<file path="config.mk">
export PLATFORM = asap7
export DESIGN_NAME = pipe_result_collector
export DESIGN_NICKNAME = d
export VERILOG_FILES = /design/src/rtl/pipe_result_collector.sv
export SDC_FILE = /design/constraint.sdc
export NUM_CORES = 1
export LEC_CHECK = 0
export BUFFER_PORTS_ARGS = -buffer_cell BUFx2_ASAP7_75t_R
export CAP_MARGIN = 20
export CORE_MARGIN = 1
export CORE_UTILIZATION = 50
export CORNER = TC
export CTS_CLUSTER_DIAMETER = 50
export DETAILED_ROUTE_END_ITERATION = 16
export PLACE_DENSITY = 0.71
export SLEW_MARGIN = 0
export SYNTH_ARGS = -nofsm -noshare
export SYNTH_HDL_FRONTEND = slang
export SYNTH_SLANG_ARGS = --single-unit
</file>
<file path="constraint.sdc">
# times in ps, capacitances in fF
create_clock -name clk -period 910 [get_ports clk]
set_clock_uncertainty 5 [all_clocks]
set_input_delay 136.5 -clock clk [delete_from_list [all_inputs] [get_ports clk]]
set_output_delay 136.5 -clock clk [all_outputs]
set_load 2 [all_outputs]
</file>
<file path="src/rtl/pipe_result_collector.sv">
// pipe_result_collector: token-tracked capture of fixed-latency netlist outputs into a credit-guarded result FIFO (optional SEQ_TAG_EN adds sequence tags)
module pipe_result_collector #(
  parameter int NOUT   = 2,
  parameter int LAT    = 4,
  parameter int FDEPTH = 4,
  parameter int TAGW   = 8
) (
  input  logic            clk,
  input  logic            rst,
  input  logic            launch,
  output logic            launch_ok,
  input  logic [NOUT-1:0] pipe_out,
  output logic            out_valid,
  input  logic            out_ready,
  output logic [NOUT-1:0] out_data,
  output logic            err_ovf
`ifdef SEQ_TAG_EN
  ,
  output logic [TAGW-1:0] out_tag
`endif
);
  localparam int AW = $clog2(FDEPTH);
  localparam int CW = AW + 1;
  if (LAT < 1 || LAT > 64 || FDEPTH < 2 || FDEPTH > 256 || (FDEPTH & (FDEPTH - 1)) != 0 || NOUT < 1 || TAGW < 1) begin : g_bad_param
    $error("pipe_result_collector: illegal parameter set");
  end
  logic [LAT-1:0]  tok_q, tok_d;
  logic [AW-1:0]   wr_q, wr_d, rd_q, rd_d;
  logic [CW-1:0]   cnt_q, cnt_d;
  logic            err_q, err_d;
  logic [NOUT-1:0] mem_q [FDEPTH];
  logic [9:0]      used;
  logic            acc, push, pop;
  // credits count every token still in the line plus every buffered result, so a capture always finds room
  always_comb begin
    used      = 10'($countones(tok_q)) + 10'(cnt_q);
    launch_ok = used < 10'(FDEPTH);
    out_valid = cnt_q != '0;
    out_data  = out_valid ? mem_q[rd_q] : '0;
    acc       = launch & launch_ok;
    push      = tok_q[LAT-1];
    pop       = out_valid & out_ready;
    tok_d     = (tok_q << 1) | LAT'(acc);
    wr_d      = wr_q + AW'(push);
    rd_d      = rd_q + AW'(pop);
    cnt_d     = cnt_q + CW'(push) - CW'(pop);
    err_d     = err_q | (launch & ~launch_ok);
  end
  assign err_ovf = err_q;
  // control state: token line, FIFO pointers and occupancy, sticky overflow flag
  always_ff @(posedge clk) begin
    if (rst) begin
      tok_q <= '0;
      wr_q  <= '0;
      rd_q  <= '0;
      cnt_q <= '0;
      err_q <= 1'b0;
    end else begin
      tok_q <= tok_d;
      wr_q  <= wr_d;
      rd_q  <= rd_d;
      cnt_q <= cnt_d;
      err_q <= err_d;
    end
  end
  // result storage; contents are only meaningful below the occupancy count, so no reset needed
  always_ff @(posedge clk) begin
    if (push) mem_q[wr_q] <= pipe_out;
  end
`ifdef SEQ_TAG_EN
  logic [TAGW-1:0] seq_q, seq_d;
  logic [TAGW-1:0] tagp_q [LAT];
  logic [TAGW-1:0] tmem_q [FDEPTH];
  // next sequence number advances per accepted launch; head tag is zero while empty
  always_comb begin
    seq_d   = seq_q + TAGW'(acc);
    out_tag = out_valid ? tmem_q[rd_q] : '0;
  end
  // launch counter
  always_ff @(posedge clk) begin
    if (rst) seq_q <= '0;
    else seq_q <= seq_d;
  end
  // tag line runs in lockstep with the token line and lands in the FIFO beside its data
  always_ff @(posedge clk) begin
    tagp_q[0] <= seq_q;
    for (int i = 1; i < LAT; i++) tagp_q[i] <= tagp_q[i-1];
    if (push) tmem_q[wr_q] <= tagp_q[LAT-1];
  end
`endif
endmodule

</file>
* Yosys cells after proc, flatten, opt, wreduce, memory -nomap -nowiden
Memories as Yosys holds them, arrays and structs flattened. A register that Yosys moved wholly into a read port is not among the register bits.
Index checks and enable logic that the tools add are counted.
** Word-level totals
- Bits in registers :: 12
- Bits in writable memories :: 8
- Logic and storage cells :: 26
- Bits of input ports :: 6
- Memories :: 1
** Operators by class
- Bitwise logic cells :: 6
- $lt $le $gt $ge :: 1
- Add/subtract/negate cells :: 8
- Reductions and logical operators :: 1
- Multiplexer cells :: 4
** Memory list
- mem_q :: words 4, width 2, read ports 1, clocked after memory_dff 1, wr ports 1, line 31 : logic [NOUT-1:0] mem_q [FDEPTH];
** Operators by type and width (count)
- 1-bit by 1-bit adder with 2-bit output :: 2
- 2-bit by 1-bit adder with 2-bit output :: 2
- 3-bit by 3-bit adder with 4-bit output :: 1
- 4-bit by 3-bit < comparator with 1-bit output, second input constant :: 1
- 2-bit 2-to-1 mux :: 2
- 4-bit by 1-bit bitwise OR with 4-bit output :: 1
- 2-bit by 2-bit adder with 3-bit output :: 1
- 3-bit by 1-bit adder with 3-bit output :: 1
- 1-bit AND :: 3
- 3-bit nonzero test :: 1
- 3-bit by 1-bit subtractor with 3-bit output :: 1
- 1-bit 2-to-1 mux :: 2
- 1-bit NOT :: 1
- 1-bit bitwise OR :: 1

* Depth between registers and ports, before layout
Gate-level depths: netlist (run 1).
- Word-level depth :: 7
- Depth in mapped cells :: 8
- Depth with buffers taken out :: 8

* Worst setup path before layout (run 1)
Ideal clock, no wire load.
- Kind :: register to output
- Start point :: reg tok_q[0]
- End point :: out launch_ok
- Cell stages (with the launch flop) :: 6
- Path buffers :: 1
- Setup slack :: 556.3 ps
- Arrival :: 212.2 ps
- Cell sequence :: DFFHQNx1 -> FAx1 -> INVx1 -> OA21x2 -> OA211x2 -> BUFx3
** Between the ends
- Cells in the longest elaborated chain, start to end :: 4
** RTL lines
- start, declared :: line 27 : logic [LAT-1:0] tok_q, tok_d;
- start signal, assigned :: line 59 : tok_q <= tok_d;
- 1-bit by 1-bit adder with 2-bit output (implied by the code) :: line 36 : used = 10'($countones(tok_q)) + 10'(cnt_q);
- 2-bit by 2-bit adder with 3-bit output (implied by the code) :: line 36
- 3-bit by 3-bit adder with 4-bit output :: line 36
- 4-bit by 3-bit < comparator with 1-bit output :: line 37 : launch_ok = used < 10'(FDEPTH);
- end, declared :: line 11 : output logic launch_ok,
No other way between the ends.

* Worst setup path after layout (run 1)
- Start point :: reg tok_q[3]
- End point :: out launch_ok
Same word-level chain as after synthesis.

==> metrics.csv, run 1 <==
metric,value,unit
area of the core,27.1,sq um
top-count cell post-synth,DFFHQNx1,
I/O pins,11,
DRT Wirelength,194,um
layout cell share with drive strength beyond 1,0.371,
end of the critical path,launch_ok,
post-synthesis register bit count,20,
full die area,53.9,sq um
Synth area leader,DFFHQNx1,
Worst R2R End,cnt_q[2],
fin. max-slew vios,0,
TritonCTS Buffers,3,
number of port buffers,10,
CP endpoint kind,primary output,
Peak Freq,2230,MHz
first-pass GRT wire length,336,um
CP Launch Point,tok_q[3],
clk slew on worst S/H paths,35,ps
DRT M2 WL,88,um
r2r startpoint,cnt_q[0],
worst path arrival time,306,ps
Starting DRT DRC Count,16,
Starting Density,0.526,
Syn Area/Cell,0.135,sq um
n_diodes,0,
"reg-to-reg slack, setup",587,ps
DIE HEIGHT,7.34,um
RSZ-0062 raised after global routing,no,
"Distinct cells, synth",25,
PostCTS Resize Cnt,0,
pwr dens,5430,mW/mm^2
outcome,"finished, final reports clean",
Die W,7.34,um
Synth Instances,106,
gpl congestion,0.459,
pin count of the biggest net entering global routing,12,
final worst path period need,448,ps
Synth area leaders,"DFFHQNx1, NAND2x1, OA21x2, NOR2x1, OA211x2",
Syn. warnings,1,
post-placement cell area,15.8,sq um
root buf cell,BUFx2,
row count,19,
Lkg Pwr,13.5,nW
total vias in the final route,851,
gr usage total,0.0500,
Tcrit/Tclk final,0.492,
# setup viols final,0,
Design Power,0.0000875,W
Crit Path Max Fanout,8,
DRC Markers,0,
Post-CTS Hold Buffers,0,
worst skew pair latency,46,ps
CTS sink count,20,
Worst Tran Pin Value,80.6,ps
fillcell total,137,
vias per cell,5.53,
H-tree lvl count,1,
drt first pass iters,2,
Post-Syn Area,14.3,sq um
GRT overflow,0,
CTS tree,done,
Hold WC Path Type,reg -> reg,
design area,16.1,sq um
number of max-cap violations,0,
Syn Nets,114,
Yosys top cell area share,0.409,
Max clock buf depth,2,
Final #Nets,125,
Final Hold Vio Count,0,
Worst Path Required,769,ps
vias in the first global route,829,
"Setup Fix Bufs, Post-CTS",0,
leading cell types by count after synthesis,"DFFHQNx1, INVx1, NAND2x1, NOR2x1, OA21x2",
HP Start,tok_q[2],
post-route ant nets,0,
DP HPWL,151,um
register area share after synthesis,0.409,
M4 wire len,12,um
Area Growth Syn to Fin,12.9,%
M3 wire len,84,um
R2R depth,8,
routed len/inst,1.26,um
Async SR Flop Fraction,0,
Worst Setup Path Type,reg -> out,
worst vdd ir,2510,uV
Post-Route Setup TNS,0,ps
ys flop type,DFFHQNx1,
CP Launch Type,register,
Max-slew headroom,0.748,
[final cells by class]
| cell class | count | area (sq um) | area share |
|---|---|---|---|
| clock buffers | 4 | 0.335 | 0.0208 |
| inverters | 15 | 0.671 | 0.0416 |
| multi-input cells | 67 | 7.44 | 0.462 |
| flip-flops and latches | 20 | 5.83 | 0.362 |
| well taps | 38 | 1.11 | 0.0688 |
| repair buffers | 10 | 0.729 | 0.0452 |
[placed cells by master (no fill, tap or decap), types with 2 or more instances in the layout]
master and instances:
OA211x2 6, DFFHQNx1 20, XNOR2x2 2, AND2x2 5, FAx1 2, INVx1 14
BUFx2 13, NOR2x1 9, NAND2x1 11, OR3x1 3, OA21x2 9, AO21x1 5
AND3x1 4, NAND3x2 2
[per-layer routing]
metal | global-route usage | part of all wire | vias to the layer above
M6 | 0 | 0 | 0
M2 | 0.121 | 0.45 | 459
M3 | 0.0900 | 0.43 | 28
M7 | 0 | 0 | -
M4 | 0.0169 | 0.062 | 10
M5 | 0.0181 | 0.041 | 0
M1 | - | - | 354
[through the flow]
stage	hold WS (ps)	util	instances	setup slack [ps]
after floorplan	47.7	-	106	556
after global placement	51.6	0.581	150	525
after detailed placement	50.9	0.581	150	519
after CTS	50.6	0.593	154	462
after global routing	53.0	0.593	154	452
final	50.7	0.593	154	462
[state kept, by name, summed over array words and instances (netlist names)]
name,cells
err_ovf,1
mem_q,8
cnt_q,3
tok_q,4
wr_q,2
rd_q,2
[report_power, final]
part / internal (W) / switching [W]
Combinational: 0.0000203 / 0.0000141
Clock: 0.00000541 / 0.00000803
Sequential: 0.0000330 / 0.00000655
Total: 0.0000588 / 0.0000287
[worst min path at each step]
| stage | end | cells past startpoint | slack, ps |
|---|---|---|---|
| floorplan | tok_q[3] | 1 | 48 |
| detailed placement | tok_q[3] | 1 | 51 |
| global placement | tok_q[3] | 1 | 52 |
| CTS | tok_q[3] | 1 | 51 |
| global route | tok_q[3] | 1 | 53 |
| finish | tok_q[3] | 1 | 51 |
[kinds of logic (layout without fill, tap and decap cells)]
family	Yosys count	in the layout	share of synthesized area
and+or+nand+nor	37	37	0.263
AOI/OAI and AO/OA	24	24	0.184
DFF	20	20	0.409
buffers and inverters	19	29	0.0705
adders and majority gates	2	2	0.0286
xor gates and xnor gates	4	4	0.0460
[critical path, stage by stage (launching register included)]
cell and delay (ps):
DFFHQNx1 88, FAx1 64, INVx1 20, OA21x2 30
OA211x2 33, BUFx2 23
No activity file was read; power rests on OpenSTA's default activity.
==> run 2, diff against run 1 <==
==> constraint.sdc (replaced) <==
# times in ps, capacitances in fF
create_clock -name clk -period 450 [get_ports clk]
set_clock_uncertainty 5 [all_clocks]
set_input_delay 67.5 -clock clk [delete_from_list [all_inputs] [get_ports clk]]
set_output_delay 67.5 -clock clk [all_outputs]
set_load 2 [all_outputs]
==> metrics.csv, run 2 (synthesis gave the netlist of run 1 again) <==
metric,value,unit
Area Growth Syn to Fin,12.6,%
Worst Setup Path Type,reg -> out,
gr usage total,0.0510,
Final Hold Vio Count,0,
GRT overflow,0,
number of port buffers,10,
vias per cell,5.45,
worst vdd ir,7140,uV
total vias in the final route,840,
drt first pass iters,2,
post-route ant nets,0,
worst path arrival time,307,ps
row count,19,
Post-Route Setup TNS,0,ps
Starting DRT DRC Count,7,
routed len/inst,1.28,um
Die W,7.34,um
DIE HEIGHT,7.34,um
sequential cell area,5.83,sq um
RSZ-0062 raised after global routing,no,
n_diodes,0,
DP HPWL,155,um
I/O pins,11,
Inst Count DP,150,
most frequent cells in the layout,"DFFHQNx1, INVx1, BUFx2",
number of max-cap violations,0,
final worst path period need,379,ps
DRT Wirelength,197,um
max incr delay on CP,89,ps
R2R depth,8,
Worst R2R End,cnt_q[2],
Post-CTS Hold Buffers,0,
full die area,53.9,sq um
Lkg Pwr,13.4,nW
max FFs per register,8,
Max-slew headroom,0.750,
Peak Freq,2640,MHz
Top Registers,"mem_q: 8 flops, tok_q: 4 flops, cnt_q: 3 flops",
Final #Nets,125,
PostCTS Resize Cnt,0,
gpl congestion,0.459,
pin count of the biggest net entering global routing,13,
vias in the first global route,874,
Worst Tran Pin Value,80.1,ps
worst skew pair latency,48,ps
Max clock buf depth,2,
HP Start,launch,
CTS sink count,20,
worst hold slack,29.0,ps
Worst Path Required,378,ps
clk slew on worst S/H paths,36,ps
Slowest cell on crit path,DFFHQNx1,
fillcell total,151,
root buf cell,BUFx2,
Crit Path Max Fanout,8,
outcome,"finished, final reports clean",
area of the core,27.1,sq um
# setup viols final,0,
critical-path cell list,FAx1 > INVx1 > OA21x2 > OA211x2 > BUFx2,
Tcrit/Tclk final,0.843,
Top reg by flops,mem_q,
fin. max-slew vios,0,
CTS tree,done,
Starting Density,0.526,
pwr dens,10900,mW/mm^2
H-tree lvl count,1,
first-pass GRT wire length,346,um
CP Launch Type,register,
Post-Layout Cell Count,154,
r2r startpoint,cnt_q[0],
DRC Markers,0,
layout cell share with drive strength beyond 1,0.371,
"most common cell after layout, fill and taps aside",DFFHQNx1,
multi-input logic area,7.44,sq um
CP endpoint kind,primary output,
worst hold path stage count,2,
"reg-to-reg slack, setup",126,ps
Hold WC Path Type,in -> reg,
"Setup Fix Bufs, Post-CTS",0,
hold endpoint,tok_q[0],
TritonCTS Buffers,3,
run 2: cell count changes in the layout (fill, tap and decap cells not counted):
| cell | delta |
|---|---|
| BUFx4f | -1 |
| INVx3 | +1 |
run 2: layout make-up:
class                   count  area share
clock buffers               3      0.0136
multi-input cells          67       0.463
well taps                  38      0.0690
flip-flops and latches     20       0.363
inverters                  15      0.0417
repair buffers             10      0.0454
clock inverters             1     0.00454
run 2: stage by stage:
stage                     power (W)  utilization  instance area, sq um  worst slack (ps)
final                      0.000175        0.592                  16.1              70.6
after global routing       0.000181        0.592                  16.1              57.4
after CTS                  0.000176        0.592                  16.1              68.7
after detailed placement   0.000153        0.581                  15.8               127
after global placement     0.000152        0.581                  15.8               129
after floorplan            0.000143            -                  14.3               143
run 2: report_power, final:
group / leakage, nW / switching [W] / internal [W]
Clock: 0.281 / 0.0000167 / 0.00000785
Sequential: 4.45 / 0.0000133 / 0.0000668
Combinational: 8.69 / 0.0000288 / 0.0000411
Total: 13.4 / 0.0000588 / 0.000116
run 2: worst max-delay path, delay by kind of cell (launching register included):
family | cells | cell delay (ps)
AO/OA/AOI/OAI | 2 | 63
adder cells (fa/ha/maj) | 1 | 65
buffers and inverters | 2 | 43
flip-flops | 1 | 89
run 2: metal layers:
metal / vias to the layer above / global-route usage / wire, um
M7: - / 0 / 0
M1: 355 / - / -
M2: 447 / 0.110 / 85
M5: 0 / 0.0140 / 6
M4: 10 / 0.0274 / 14
M3: 28 / 0.0986 / 91
M6: 0 / 0 / 0
run 2: worst max-delay path by stage:
stage,slack [ps],endpoint,from
floorplan,143,cnt_q[2],cnt_q[0]
global placement,129,launch_ok,tok_q[3]
detailed placement,127,launch_ok,tok_q[3]
CTS,69,launch_ok,tok_q[3]
global route,57,launch_ok,tok_q[3]
finish,71,launch_ok,tok_q[3]
==> run 3, diff against run 2 <==
==> constraint.sdc (replaced) <==
# times in ps, capacitances in fF
create_clock -name clk -period 360 [get_ports clk]
set_clock_uncertainty 5 [all_clocks]
set_input_delay 54 -clock clk [delete_from_list [all_inputs] [get_ports clk]]
set_output_delay 54 -clock clk [all_outputs]
set_load 2 [all_outputs]
==> metrics.csv, run 3 (synthesis gave the netlist of run 1 again) <==
metric,value,unit
Hold WC Path Type,in -> reg,
H-tree lvl count,1,
worst path arrival time,284,ps
Crit Path Max Fanout,3,
P_int,0.000145,W
Sequential Power Share,0.458,
CTS tree,done,
CP Launch Type,register,
Worst Setup Path Type,reg -> out,
vias in the first global route,848,
root buf cell,BUFx2,
Max-slew headroom,0.752,
Worst Path Required,301,ps
Top Registers,"mem_q: 8 flops, tok_q: 4 flops, cnt_q: 3 flops",
Max clock buf depth,2,
fin. max-slew vios,0,
Peak Freq,2920,MHz
CP endpoint kind,primary output,
Switching Share,0.337,
Worst Tran Pin Value,79.4,ps
PostCTS Resize Cnt,0,
fillcell total,148,
pin count of the biggest net entering global routing,13,
final worst path period need,343,ps
n_diodes,0,
routed len/inst,1.28,um
Die W,7.34,um
CTS sink count,20,
DRT M2 WL,88,um
worst vdd ir,5350,uV
vias per cell,5.39,
Lkg Pwr,13.6,nW
I/O pins,11,
most frequent cells in the layout,"DFFHQNx1, INVx1, BUFx2",
Starting Density,0.526,
Tcrit/Tclk final,0.952,
area of the core,27.1,sq um
Top reg by flops,mem_q,
Design Power,0.000218,W
row count,19,
layout cell share with drive strength beyond 1,0.376,
full die area,53.9,sq um
worst hold slack,14.9,ps
Area Growth Syn to Fin,13.2,%
Inst Count DP,151,
# setup viols final,0,
"Setup Fix Bufs, Post-CTS",0,
RSZ-0062 raised after global routing,no,
M3 wire len,94,um
pwr dens,13500,mW/mm^2
switching power,0.0000737,W
DP HPWL,160,um
gr usage total,0.0518,
"Core Util, Final",0.595,
Final Hold Vio Count,0,
outcome,"finished, final reports clean",
M4 wire len,10,um
Post-Route Setup TNS,0,ps
clk slew on worst S/H paths,36,ps
total vias in the final route,836,
clock share of power,0.143,
"most common cell after layout, fill and taps aside",DFFHQNx1,
TritonCTS Buffers,3,
number of max-cap violations,0,
drt first pass iters,2,
max FFs per register,8,
R2R depth,8,
"reg-to-reg slack, setup",46,ps
gpl congestion,0.459,
worst hold path stage count,2,
Post-Layout Cell Count,155,
GRT overflow,0,
number of port buffers,10,
worst skew pair latency,48,ps
first-pass GRT wire length,342,um
DRT Wirelength,199,um
Gate power share,0.399,
Final #Nets,126,
post-route ant nets,0,
DIE HEIGHT,7.34,um
Starting DRT DRC Count,15,
DRC Markers,0,
highest metal used,M5,
Post-CTS Hold Buffers,0,
[run 3: layout make-up]
type / count / area, sq um / share of cell area
Inverter: 15 / 0.671 / 0.0415
Tap cell: 38 / 1.11 / 0.0686
Sequential cell: 20 / 5.83 / 0.361
Timing Repair Buffer: 11 / 0.816 / 0.0505
Clock buffer: 3 / 0.219 / 0.0135
Clock inverter: 1 / 0.0729 / 0.00451
Multi-Input combinational cell: 67 / 7.44 / 0.460
[run 3: worst max-delay path, cell delays in order (launching register included)]
cell and delay (ps):
DFFHQNx1 71, FAx1 61, INVx1 19, OA21x2 29, OA211x2 33, BUFx2 23
[run 3: power groups by stage]
stage	logic [W]	clock network, W	registers, W
after floorplan	0.0000801	0	0.0000990
after global placement	0.0000871	0	0.000103
after detailed placement	0.0000879	0	0.000103
after CTS	0.0000881	0.0000322	0.000100
after global routing	0.0000914	0.0000343	0.000101
final	0.0000871	0.0000313	0.000100
[run 3: stage by stage]
stage | worst slack (ps) | instance area [sq um]
final | 17.4 | 16.2
after detailed placement | 44.3 | 15.9
after global placement | 50.8 | 15.9
after CTS | 17.7 | 16.2
after global routing | 5.02 | 16.2
after floorplan | 52.6 | 14.3
[run 3: routing by layer]
layer  vias up  track usage
M7           -            0
M2         438        0.119
M3          33       0.0974
M6           0            0
M4           8       0.0250
M1         357            -
M5           0       0.0123
[run 3: final timing paths]
check	start	end
max	tok_q[0]	launch_ok
min	launch	tok_q[0]
max reg2reg	cnt_q[0]	cnt_q[2]
min reg2reg	tok_q[2]	tok_q[3]
